$ cat config.mk
export PLATFORM = ihp-sg13g2
export DESIGN_NAME = cache_tag_ctrl
export DESIGN_NICKNAME = d
export VERILOG_FILES = /design/src/rtl/cache_tag_pkg.sv /design/src/rtl/cache_tag_ctrl.sv
export SDC_FILE = /design/constraint.sdc
export NUM_CORES = 1
export LEC_CHECK = 0
export ABC_AREA = 1
export BUFFER_PORTS_ARGS = -buffer_cell sg13g2_buf_1
export CORE_MARGIN = 18
export CORE_UTILIZATION = 46
export CTS_CLUSTER_DIAMETER = 200
export DETAILED_ROUTE_END_ITERATION = 16
export PLACE_DENSITY_LB_ADDON = 0.25
export RECOVER_POWER = 100
export SYNTH_ARGS = -nofsm -noshare
export SYNTH_HDL_FRONTEND = slang
export SYNTH_SLANG_ARGS = --single-unit
$ cat constraint.sdc
create_clock -name clk -period 1.03 [get_ports clk]
set_clock_uncertainty 0.15 [all_clocks]
set_input_delay 0.103 -clock clk [delete_from_list [all_inputs] [get_ports clk]]
set_output_delay 0.103 -clock clk [all_outputs]
set_load 0.01 [all_outputs]
$ cat src/rtl/cache_tag_pkg.sv
// Shared types and sizing for the cache tag SRAM controller.
// No logic; purely declarations.
// Word layout: [21] valid, [20] dirty, [19:0] tag.
package cache_tag_pkg;

    localparam int SETS    = 32;
    localparam int INDEX_W = 5;
    localparam int TAG_W   = 20;
    localparam int DATA_W  = TAG_W + 2;

    typedef struct packed {
        logic             valid;
        logic             dirty;
        logic [TAG_W-1:0] tag;
    } tag_entry_t;

    typedef enum logic [1:0] {
        INIT,
        IDLE,
        LOOKUP
    } state_t;

endpackage

$ cat src/rtl/cache_tag_ctrl.sv
// Cache tag SRAM initiator: invalidation sweep after reset, then tag lookups and fills.
// Latency: fill is one cycle; a lookup result is visible two cycles after the request cycle.
// Backpressure: req_ready drops while a result is held unconsumed; at most one result is buffered.
module cache_tag_ctrl
    import cache_tag_pkg::*;
(
    input  logic               clk,
    input  logic               rst_n,
    input  logic               req_valid,
    output logic               req_ready,
    input  logic               req_we,
    input  logic [INDEX_W-1:0] req_set,
    input  logic [TAG_W-1:0]   req_tag,
    input  logic               req_dirty,
    output logic               rsp_valid,
    input  logic               rsp_ready,
    output logic               rsp_hit,
    output logic               rsp_dirty,
    output logic [TAG_W-1:0]   rsp_tag,
    output logic               init_done,
    output logic               sram_csb,
    output logic               sram_web,
    output logic [INDEX_W-1:0] sram_addr,
    output logic [DATA_W-1:0]  sram_din,
    input  logic [DATA_W-1:0]  sram_dout
);

    state_t             r_state;
    state_t             w_state_nxt;
    logic [INDEX_W-1:0] r_cnt;
    logic [TAG_W-1:0]   r_cmp_tag;
    logic               r_rsp_valid;
    logic               r_rsp_hit;
    logic               r_rsp_dirty;
    logic [TAG_W-1:0]   r_rsp_tag;
    logic               r_init_done;
    logic               w_req_ready;
    logic               w_accept;
    logic               w_sweep_last;
    tag_entry_t         w_rd_entry;
    tag_entry_t         w_wr_entry;

    assign w_sweep_last = (r_cnt == INDEX_W'(SETS - 1));
    assign w_accept     = req_valid && w_req_ready;
    // The macro presents the word addressed on the previous edge.
    assign w_rd_entry   = sram_dout;

    // State register.
    always_ff @(posedge clk) begin
        if (!rst_n) begin
            r_state <= INIT;
        end else begin
            r_state <= w_state_nxt;
        end
    end

    // Next-state: sweep all sets, then idle; a lookup spends one cycle waiting on the macro.
    always_comb begin
        w_state_nxt = r_state;
        case (r_state)
            INIT:    if (w_sweep_last) w_state_nxt = IDLE;
            IDLE:    if (w_accept && !req_we) w_state_nxt = LOOKUP;
            LOOKUP:  w_state_nxt = IDLE;
            default: w_state_nxt = INIT;
        endcase
    end

    // Outputs: request ready and combinational SRAM drive; macro deselected unless accessing.
    always_comb begin
        w_req_ready = 1'b0;
        sram_csb    = 1'b1;
        sram_web    = 1'b1;
        sram_addr   = '0;
        w_wr_entry  = '0;
        case (r_state)
            INIT: begin
                sram_csb  = 1'b0;
                sram_web  = 1'b0;
                sram_addr = r_cnt;
            end
            IDLE: begin
                // A lookup may only start when the single result slot is (or is becoming) free.
                w_req_ready = !r_rsp_valid || rsp_ready;
                if (req_valid && w_req_ready) begin
                    sram_csb  = 1'b0;
                    sram_web  = !req_we;
                    sram_addr = req_set;
                    if (req_we) begin
                        w_wr_entry.valid = 1'b1;
                        w_wr_entry.dirty = req_dirty;
                        w_wr_entry.tag   = req_tag;
                    end
                end
            end
            default: ;
        endcase
        // Keep the macro quiet while reset is held, whatever the state register says.
        if (!rst_n) begin
            sram_csb = 1'b1;
            sram_web = 1'b1;
        end
    end

    assign sram_din = w_wr_entry;

    // Datapath: sweep counter, compare tag capture, response slot and init flag.
    always_ff @(posedge clk) begin
        if (!rst_n) begin
            r_cnt       <= '0;
            r_cmp_tag   <= '0;
            r_rsp_valid <= 1'b0;
            r_rsp_hit   <= 1'b0;
            r_rsp_dirty <= 1'b0;
            r_rsp_tag   <= '0;
            r_init_done <= 1'b0;
        end else begin
            if (r_state == INIT) begin
                r_cnt <= r_cnt + 1'b1;
                if (w_sweep_last) r_init_done <= 1'b1;
            end
            if (r_state == IDLE && w_accept && !req_we) begin
                r_cmp_tag <= req_tag;
            end
            if (r_state == LOOKUP) begin
                r_rsp_valid <= 1'b1;
                r_rsp_hit   <= w_rd_entry.valid && (w_rd_entry.tag == r_cmp_tag);
                r_rsp_dirty <= w_rd_entry.dirty;
                r_rsp_tag   <= w_rd_entry.tag;
            end else if (r_rsp_valid && rsp_ready) begin
                r_rsp_valid <= 1'b0;
            end
        end
    end

    assign req_ready = w_req_ready;
    assign rsp_valid = r_rsp_valid;
    assign rsp_hit   = r_rsp_hit;
    assign rsp_dirty = r_rsp_dirty;
    assign rsp_tag   = r_rsp_tag;
    assign init_done = r_init_done;

endmodule
==> results.sh, run 1 <==
export IMPL_status="complete, but fails checks"
export IMPL_violations="setup timing"
export IMPL_synth_compound_area_share_pct=18.02
export IMPL_cts_root_buf="buf_4"
export IMPL_grt_first_pass_wirelength_um=19110
export IMPL_instances_no_fill=582
export IMPL_fin_nets=632
export IMPL_slowest_delay_ns=0.19
export IMPL_dieArea_um2=19180
export IMPL_synth_top_cell_area_share_pct=51.71
export IMPL_synth_most_common_cell="inv_1"
export IMPL_core_area_um2=10050
export IMPL_ys_types=22
export IMPL_placed_cells=523
export IMPL_gr_usage_metal2_pct=23.80
export IMPL_drt_iter0_drc=153
export IMPL_synthMuxAreaShare_pct=0
export IMPL_cts_tree="built"
export IMPL_drive_above_1_share_pct=17.18
export IMPL_htreeDepth=3
export IMPL_io_pins=107
export IMPL_seq_area_frac_synth_pct=51.71
export IMPL_critPathLaunchType="flop"
export IMPL_cp_end_kind="output pin"
export IMPL_antenna_found_initial=0
export IMPL_wire_per_inst_um=20.77
export IMPL_first_pass_iters=4
export IMPL_fin_setup_tns_ns=-13.90
export IMPL_gr_usage_all_layers_pct=8.820
export IMPL_max_cap_violations=0
export IMPL_area_growth_pct=53.55
export IMPL_antenna_left=0
export IMPL_antennaDiodeCount=0
export IMPL_cp_common_cell="inv_4"
export IMPL_synthSimpleGateAreaFrac_pct=18.10
export IMPL_synthFlopType="dfrbpq_1"
export IMPL_vias=2802
export IMPL_drcViolationCount=0
export IMPL_clock_latency_ns=0.23
export IMPL_path_delay_family="simple AND/OR/NAND/NOR gates"
export IMPL_initial_core_util_pct=48.09
export IMPL_grtUsagemetal3_pct=12.77
export IMPL_gp_congestion=0.5177
export IMPL_metal3_length_um=4923
export IMPL_cts_clk_slew_worst_paths_ns=0.05
export IMPL_yosys_top_cells_count="57 x inv_1, 51 x dfrbpq_1, 50 x nand2_1"
export IMPL_routed_wirelength_um=12090
export IMPL_cp_slowest_cell="dfrbpq_2"
export IMPL_vdd_ir_drop_max_v=0.009453
export IMPL_dieHeight_um=138.5
export IMPL_setup_slack_ns=-0.3238
export IMPL_utilization_pct=73.84
export IMPL_ys_warn_count=1
export IMPL_pre_cts_ws_ns=-0.1786
export IMPL_finalSetupViolations=68
export IMPL_synth_area_top_cells="dfrbpq_1 52%, o21ai_1 9.0%, a21oi_1 8.3%"
export IMPL_ys_seq_elements=51
export IMPL_power_density_nw_per_um2=608.8
export IMPL_crit_path_max_fanout=7
export IMPL_io_buffers=106
export IMPL_worst_pin_slew_ns=0.1589
export IMPL_maxSlewViolCount=0
export IMPL_n_tap_cell=0
export IMPL_wl_metal4_um=322
export IMPL_finalCriticalPeriod_ns=1.354
export IMPL_crit_buf_inv=4
export IMPL_crit_chain="nand2_2 -> and2_1 -> and2_2 -> inv_4 -> nor2_2 -> inv_4 -> buf_8 -> nor2b_2 -> buf_2"
export IMPL_gr_usage_metal4_pct=0.1460
export IMPL_period_share_pct=131.4
export IMPL_synth_comb_area_leader="simple AND/OR/NAND/NOR gates"
export IMPL_fanout_violations=0
export IMPL_overflow=0
export IMPL_avgSynthCellArea_um2=14.21
export IMPL_cts_made_buffers=9
export IMPL_rsz0062_at_grt="true"
export IMPL_fmax_ghz=0.7386
export IMPL_grt_busiest_layer="Metal2"
export IMPL_grt_pass1_vias=2937
export IMPL_path_class="reg2out"
export IMPL_maxSlewHeadroom_pct=93.66
export IMPL_rows=26
export IMPL_synth_area_um2=4832
export IMPL_cts_buffer_depth=2
export IMPL_hpwl_um=8999
export IMPL_timing_hold_violations_final=0
export IMPL_grt_max_degree=9
export IMPL_min_path_type="in2reg"
export IMPL_synth_xor_xnor_area_share_pct=2.103
export IMPL_p_leak_nw=215.6
export IMPL_worstPathArrival_ns=1.10
export IMPL_fp_dieW_um=138.5
export IMPL_wl_metal2_um=6841
export IMPL_required_ns=0.78
export IMPL_syn_inst=340
export IMPL_vias_per_cell=4.814
export IMPL_yosys_area_top_type="dfrbpq_1"
export IMPL_clock_sinks=51
-- final cells by class --
class | count | area [um^2]
clock buffer | 9 | 130.6
clock inverter | 5 | 27.22
fill | 469 | 2629
inverter | 58 | 330.2
multi-input combinational | 213 | 1954
sequential | 51 | 2502
tie | 51 | 370.1
timing repair buffer | 195 | 2105
-- final timing paths --
| check | slack [ns] | end | cells past startpoint | start |
|---|---|---|---|---|
| worst min-delay path | 0.01 | rsp_valid | 5 | rsp_ready |
| worst max register to register | -0.25 | r_cmp_tag[17] | 10 | rsp_valid |
| worst max-delay path | -0.32 | sram_din[5] | 9 | rsp_valid |
| worst min register to register | 0.15 | r_cmp_tag[9] | 2 | r_cmp_tag[9] |
-- per-layer routing --
metal | share of wire (%) | vias to the layer above
Metal2 | 57 | 1211
Metal1 | - | 1537
Metal4 | 2.7 | 0
Metal5 | 0 | -
Metal3 | 41 | 54
-- cell usage in the layout, fill, tap and decap left out, drive strengths merged --
cell         netlist  final
a21o               2      2
a21oi             44     44
a22oi              1      1
and2               3      3
buf               17    163
dfrbpq            51     51
dlygate4sd3        0     41
inv               58     63
nand2             51     51
nand3              4      4
nor2              26     26
nor2b             22     22
nor3               5      5
o21ai             48     48
tiehi              1     51
xnor2              3      3
xor2               4      4
-- what timing repair did --
item / in CTS / in global routing
hold endpoints to repair: 41 / 0
pin swaps: 6 / 3
gates resized for setup: 42 / 9
setup buffers: 5 / 1
hold buffers: 41 / 0
endpoints found under the setup margin: 73 / 81
cloned: 0 / 0
-- power by group --
group | internal, mW | switching, mW
registers | 2.84 | 0.0440
clock network | 0.337 | 0.432
logic | 0.436 | 0.424
total | 3.62 | 0.900
-- sequential cells by signal, indices dropped and copies added (netlist names) --
name and flops:
r_cmp_tag 20, rsp_hit 1, init_done 1, rsp_dirty 1, rsp_valid 1, r_state 2
r_cnt 5, rsp_tag 20
-- cell families (layout without fill, tap and decap cells) --
logic type                after synthesis  in the layout
other                                   1             51
DFF                                    51             51
xor gates and xnor gates                7              7
and+or+nand+nor                       111            111
buffers and inverters                  75            267
AOI/OAI and AO/OA                      95             95
-- per-stage QoR --
step	hold slack [ns]	total power [mW]	cell area [um^2]
2_1_floorplan	0.05191	3.323	5318
3_3_place_gp	0.1133	3.576	6387
3_5_place_dp	0.1207	3.594	6387
4_1_cts	0.03146	4.496	7376
5_1_grt	0.03336	4.709	7419
6_report	0.01035	4.517	7419
-- tightest hold or removal path: cells and delay by family --
family / cells / cell delay [ns]
and+or+nand+nor: 1 / 0.04
AOI/OAI and AO/OA: 1 / 0.06
buffers and inverters: 3 / 0.17
Power figures use the tool's default switching activity.
==> inputs of run 2 (changes only) <==
Settings changed: CELL_PAD_IN_SITES_DETAIL_PLACEMENT from default to 2, CELL_PAD_IN_SITES_GLOBAL_PLACEMENT from default to 2, CORE_UTILIZATION 46 to 27, SKIP_CTS_REPAIR_TIMING from default to 1.
==> run 2 against run 1 <==
The flow finishes with violations (hold timing, setup timing). First-iteration DRC count is 55% lower. Final cell count increased by 4.6%. Fmax decreased by 2.7%. Die area is 50% higher. Non-clock buffer count is 27 higher. Power rose by 5.9%. Critical path type unchanged. Largest cell class is now buffers. Highest routed layer is now Metal5.
==> results.sh, run 2 (synthesis gave the netlist of run 1 again) <==
export IMPL_io_buffers=106
export IMPL_wire_per_inst_um=25.15
export IMPL_max_cap_violations=0
export IMPL_clock_sinks=51
export IMPL_p_leak_nw=645.0
export IMPL_maxSlewViolCount=0
export IMPL_fmax_ghz=0.7185
export IMPL_clock_latency_ns=0.25
export IMPL_rsz0062_at_grt="true"
export IMPL_overflow=0
export IMPL_grt_first_pass_wirelength_um=20690
export IMPL_grtUsagemetal3_pct=9.721
export IMPL_gr_usage_all_layers_pct=6.489
export IMPL_area_growth_pct=64.03
export IMPL_pre_cts_ws_ns=-0.2148
export IMPL_placed_cells=541
export IMPL_grt_pass1_vias=3052
export IMPL_critPathLaunchType="flop"
export IMPL_cts_buffer_depth=2
export IMPL_antennaDiodeCount=0
export IMPL_gp_congestion=0.4961
export IMPL_hpwl_um=11650
export IMPL_violations="hold timing, setup timing"
export IMPL_grt_busiest_layer="Metal2"
export IMPL_finalCriticalPeriod_ns=1.392
export IMPL_initial_core_util_pct=27.37
export IMPL_htreeDepth=3
export IMPL_crit_path_max_fanout=8
export IMPL_first_pass_iters=4
export IMPL_core_area_um2=17650
export IMPL_required_ns=0.78
export IMPL_timing_hold_violations_final=1
export IMPL_n_fill_cell=1212
export IMPL_vdd_ir_drop_max_v=0.009776
export IMPL_mostFrequentLayoutCells="115 x buf_1, 55 x inv_1, 51 x tiehi"
export IMPL_vias_per_cell=4.877
export IMPL_cts_root_buf="buf_4"
export IMPL_antenna_left=0
export IMPL_antenna_found_initial=0
export IMPL_power_mw=4.782
export IMPL_min_path_type="in2reg"
export IMPL_fin_nets=659
export IMPL_fin_setup_tns_ns=-15.56
export IMPL_vias=2970
export IMPL_rows=35
export IMPL_worstPathArrival_ns=1.14
export IMPL_path_class="reg2out"
export IMPL_cts_made_buffers=9
export IMPL_drt_iter0_drc=69
export IMPL_maxSlewHeadroom_pct=91.41
export IMPL_drive_above_1_share_pct=22.66
export IMPL_drcViolationCount=0
export IMPL_final_area_um2=7925
export IMPL_gr_usage_metal4_pct=0
export IMPL_cts_tree="built"
export IMPL_power_density_nw_per_um2=603.4
export IMPL_worst_pin_slew_ns=0.2153
export IMPL_n_tap_cell=0
export IMPL_gr_usage_metal2_pct=17.09
export IMPL_mostFrequentLayoutCell="buf_1"
export IMPL_cp_end_kind="output pin"
export IMPL_io_pins=107
export IMPL_grt_max_degree=9
export IMPL_instances_no_fill=609
export IMPL_fp_dieW_um=169.8
export IMPL_finalSetupViolations=79
export IMPL_period_share_pct=135.1
export IMPL_post_dp_cell_area_um2=6534
export IMPL_dieArea_um2=28820
export IMPL_hold_ws_ns=-0.008829
export IMPL_cts_clk_slew_worst_paths_ns=0.05
export IMPL_setup_slack_ns=-0.3617
export IMPL_utilization_pct=44.89
export IMPL_routed_wirelength_um=15320
export IMPL_dieHeight_um=169.8
export IMPL_fanout_violations=0
export IMPL_status="complete, but fails checks"
==> run 2: cell count changes in the layout (fill, tap and decap cells not counted), sizes merged <==
cell	previous run	this run
buf	163	191
dlygate4sd3	41	40
==> run 2: critical path, stage by stage, from the launching register on <==
cell	delay, ns
dfrbpq_2	0.19
nand2_2	0.03
and2_1	0.11
and2_2	0.14
inv_4	0.03
nor2_2	0.07
inv_4	0.06
buf_8	0.10
nor2b_2	0.06
buf_2	0.10
==> run 2: routing by layer <==
metal	vias to the layer above	routed length [um]	part of all wire (%)
Metal1	1595	-	-
Metal2	1353	9186	60
Metal3	20	5988	39
Metal4	2	136	0.89
Metal5	-	7	0.046
==> run 2: path summary, 6_finish.rpt <==
kind	startpoint	endpoint	slack [ns]	cells past startpoint
max	rsp_valid	sram_din[3]	-0.36	9
min	sram_dout[5]	rsp_tag[5]	-0.009	4
max reg2reg	rsp_valid	r_cmp_tag[3]	-0.24	9
min reg2reg	r_cmp_tag[16]	r_cmp_tag[16]	0.15	2
==> run 2: area by class of cell <==
class                           count  area [um^2]  share of cell area (%)
Timing Repair Buffer              222         2515                   31.73
Inverter                           58        344.7                   4.350
Clock inverter                      5        27.22                  0.3434
Multi-Input combinational cell    213         2029                   25.60
Sequential cell                    51         2509                   31.66
Clock buffer                        9        130.6                   1.648
Tie cell                           51        370.1                   4.670
==> run 2: where the power goes <==
part,internal (mW),switching [mW]
sequential,2.84,0.0507
clock,0.338,0.495
combinational,0.564,0.491
total,3.74,1.04
==> inputs of run 3 (changes only) <==
Settings changed: CELL_PAD_IN_SITES_DETAIL_PLACEMENT 2 to default, CELL_PAD_IN_SITES_GLOBAL_PLACEMENT 2 to default, CORE_UTILIZATION 27 to 46, PLACE_DENSITY_LB_ADDON 0.25 to 0.05.
==> run 3 against run 2 <==
The run ends with setup timing unresolved. Final cell count decreased by 3.1%. Global-route usage up 1.2 points. Via count down 4.1%. Count of clock-buffer cells in the layout did not move. Final area fell by 1.9%. Flip-flop and latch count is the same. Clock power shrank 7.8%. Non-clock buffer count shrank 19. Critical endpoint is now sram_din[14].
==> results.sh, run 3 (synthesis gave the netlist of run 1 again) <==
export IMPL_p_leak_nw=202.0
export IMPL_vdd_ir_drop_max_v=0.008113
export IMPL_timing_hold_violations_final=0
export IMPL_gr_usage_all_layers_pct=7.709
export IMPL_rows=26
export IMPL_finalCriticalPeriod_ns=1.388
export IMPL_cts_made_buffers=9
export IMPL_setup_slack_ns=-0.3581
export IMPL_clock_latency_ns=0.23
export IMPL_antennaDiodeCount=0
export IMPL_antenna_found_initial=0
export IMPL_io_buffers=106
export IMPL_vias_per_cell=4.825
export IMPL_vias=2847
export IMPL_first_pass_iters=4
export IMPL_routed_wirelength_um=11990
export IMPL_power_mw=4.566
export IMPL_clock_sinks=51
export IMPL_cts_buffer_depth=2
export IMPL_metal3_length_um=4989
export IMPL_swShare_pct=19.63
export IMPL_drive_above_1_share_pct=17.29
export IMPL_p_clk_share_pct=16.8
export IMPL_finalSetupViolations=72
export IMPL_grt_max_degree=9
export IMPL_initial_core_util_pct=48.09
export IMPL_combPwrFrac_pct=19.9
export IMPL_path_class="reg2out"
export IMPL_maxSlewViolCount=0
export IMPL_power_density_nw_per_um2=587.1
export IMPL_cts_root_buf="buf_4"
export IMPL_hold_ws_ns=0.004031
export IMPL_dieHeight_um=138.5
export IMPL_fanout_violations=0
export IMPL_top_layer="Metal4"
export IMPL_required_ns=0.78
export IMPL_mostFrequentLayoutCell="buf_1"
export IMPL_maxSlewHeadroom_pct=92.52
export IMPL_reg2reg_depth=8
export IMPL_worstPathArrival_ns=1.14
export IMPL_wl_metal4_um=345
export IMPL_fmax_ghz=0.7204
export IMPL_rrSetupSlack_ns=-0.14
export IMPL_cp_end_kind="output pin"
export IMPL_status="complete, but fails checks"
export IMPL_min_path_type="in2reg"
export IMPL_pre_cts_ws_ns=-0.1919
export IMPL_period_share_pct=134.8
export IMPL_min_path_cells=5
export IMPL_grt_pass1_vias=2705
export IMPL_io_pins=107
export IMPL_worst_pin_slew_ns=0.1875
export IMPL_overflow=0
export IMPL_p_seq_share_pct=63.3
export IMPL_switching_power_mw=0.8963
export IMPL_violations="setup timing"
export IMPL_antenna_left=0
export IMPL_dieArea_um2=19180
export IMPL_core_area_um2=10050
export IMPL_grt_first_pass_wirelength_um=16630
export IMPL_area_growth_pct=60.95
export IMPL_gp_congestion=0.5468
export IMPL_drt_iter0_drc=135
export IMPL_hpwl_um=9018
export IMPL_fp_dieW_um=138.5
export IMPL_max_cap_violations=0
export IMPL_cts_tree="built"
export IMPL_p_int_mw=3.669
export IMPL_critPathLaunchType="flop"
export IMPL_fin_nets=640
export IMPL_drcViolationCount=0
export IMPL_n_tap_cell=0
export IMPL_crit_path_max_fanout=8
export IMPL_mostFrequentLayoutCells="105 x buf_1, 59 x inv_1, 51 x tiehi"
export IMPL_htreeDepth=3
export IMPL_wl_metal2_um=6651
export IMPL_cts_clk_slew_worst_paths_ns=0.05
export IMPL_wire_per_inst_um=20.31
export IMPL_rsz0062_at_grt="true"
==> run 3: path summary, 6_finish.rpt <==
path                 start       endpoint
min              rsp_ready      rsp_valid
min reg2reg  r_cmp_tag[19]  r_cmp_tag[19]
max reg2reg      rsp_valid   r_cmp_tag[2]
max              rsp_valid   sram_din[14]
==> run 3: routing by layer <==
layer   GRT usage (%)  vias up
Metal5              0        -
Metal4              0        0
Metal3          12.28       57
Metal2          19.44     1235
Metal1              -     1555
==> run 3: area by class of cell <==
| cell class | count | area [um^2] |
|---|---|---|
| Clock inverter | 5 | 27.22 |
| Multi-Input combinational cell | 213 | 1947 |
| Tie cell | 51 | 370.1 |
| Clock buffer | 9 | 130.6 |
| Fill cell | 457 | 2272 |
| Inverter | 58 | 333.9 |
| Timing Repair Buffer | 203 | 2466 |
| Sequential cell | 51 | 2502 |
==> run 3: power groups by stage <==
stage	sequential (mW)	clock (mW)	combinational [mW]
finish	2.89	0.769	0.909
global route	2.89	0.864	1.00
CTS	2.88	0.792	0.686
detailed placement	2.93	0	0.683
global placement	2.92	0	0.674
floorplan	2.92	0	0.399
==> run 3: stage by stage <==
stage / instance area, um^2 / utilization (%) / TNS [ns] / std cells
4_1_cts: 6595 / 65.64 / -13.81 / 537
6_report: 7777 / 77.39 / -13.05 / 590
3_5_place_dp: 6437 / 64.07 / -6.611 / 523
3_3_place_gp: 6437 / 64.07 / -5.847 / 523
5_1_grt: 7777 / 77.39 / -18.03 / 590
2_1_floorplan: 5318 / - / -1.429 / 390
==> run 3: critical path, cell delays in order (launching register included) <==
cell	delay (ns)
dfrbpq_2	0.19
nand2_2	0.03
and2_1	0.09
and2_2	0.13
inv_4	0.03
nor2_2	0.09
inv_4	0.09
buf_16	0.10
nor2b_2	0.05
buf_2	0.09
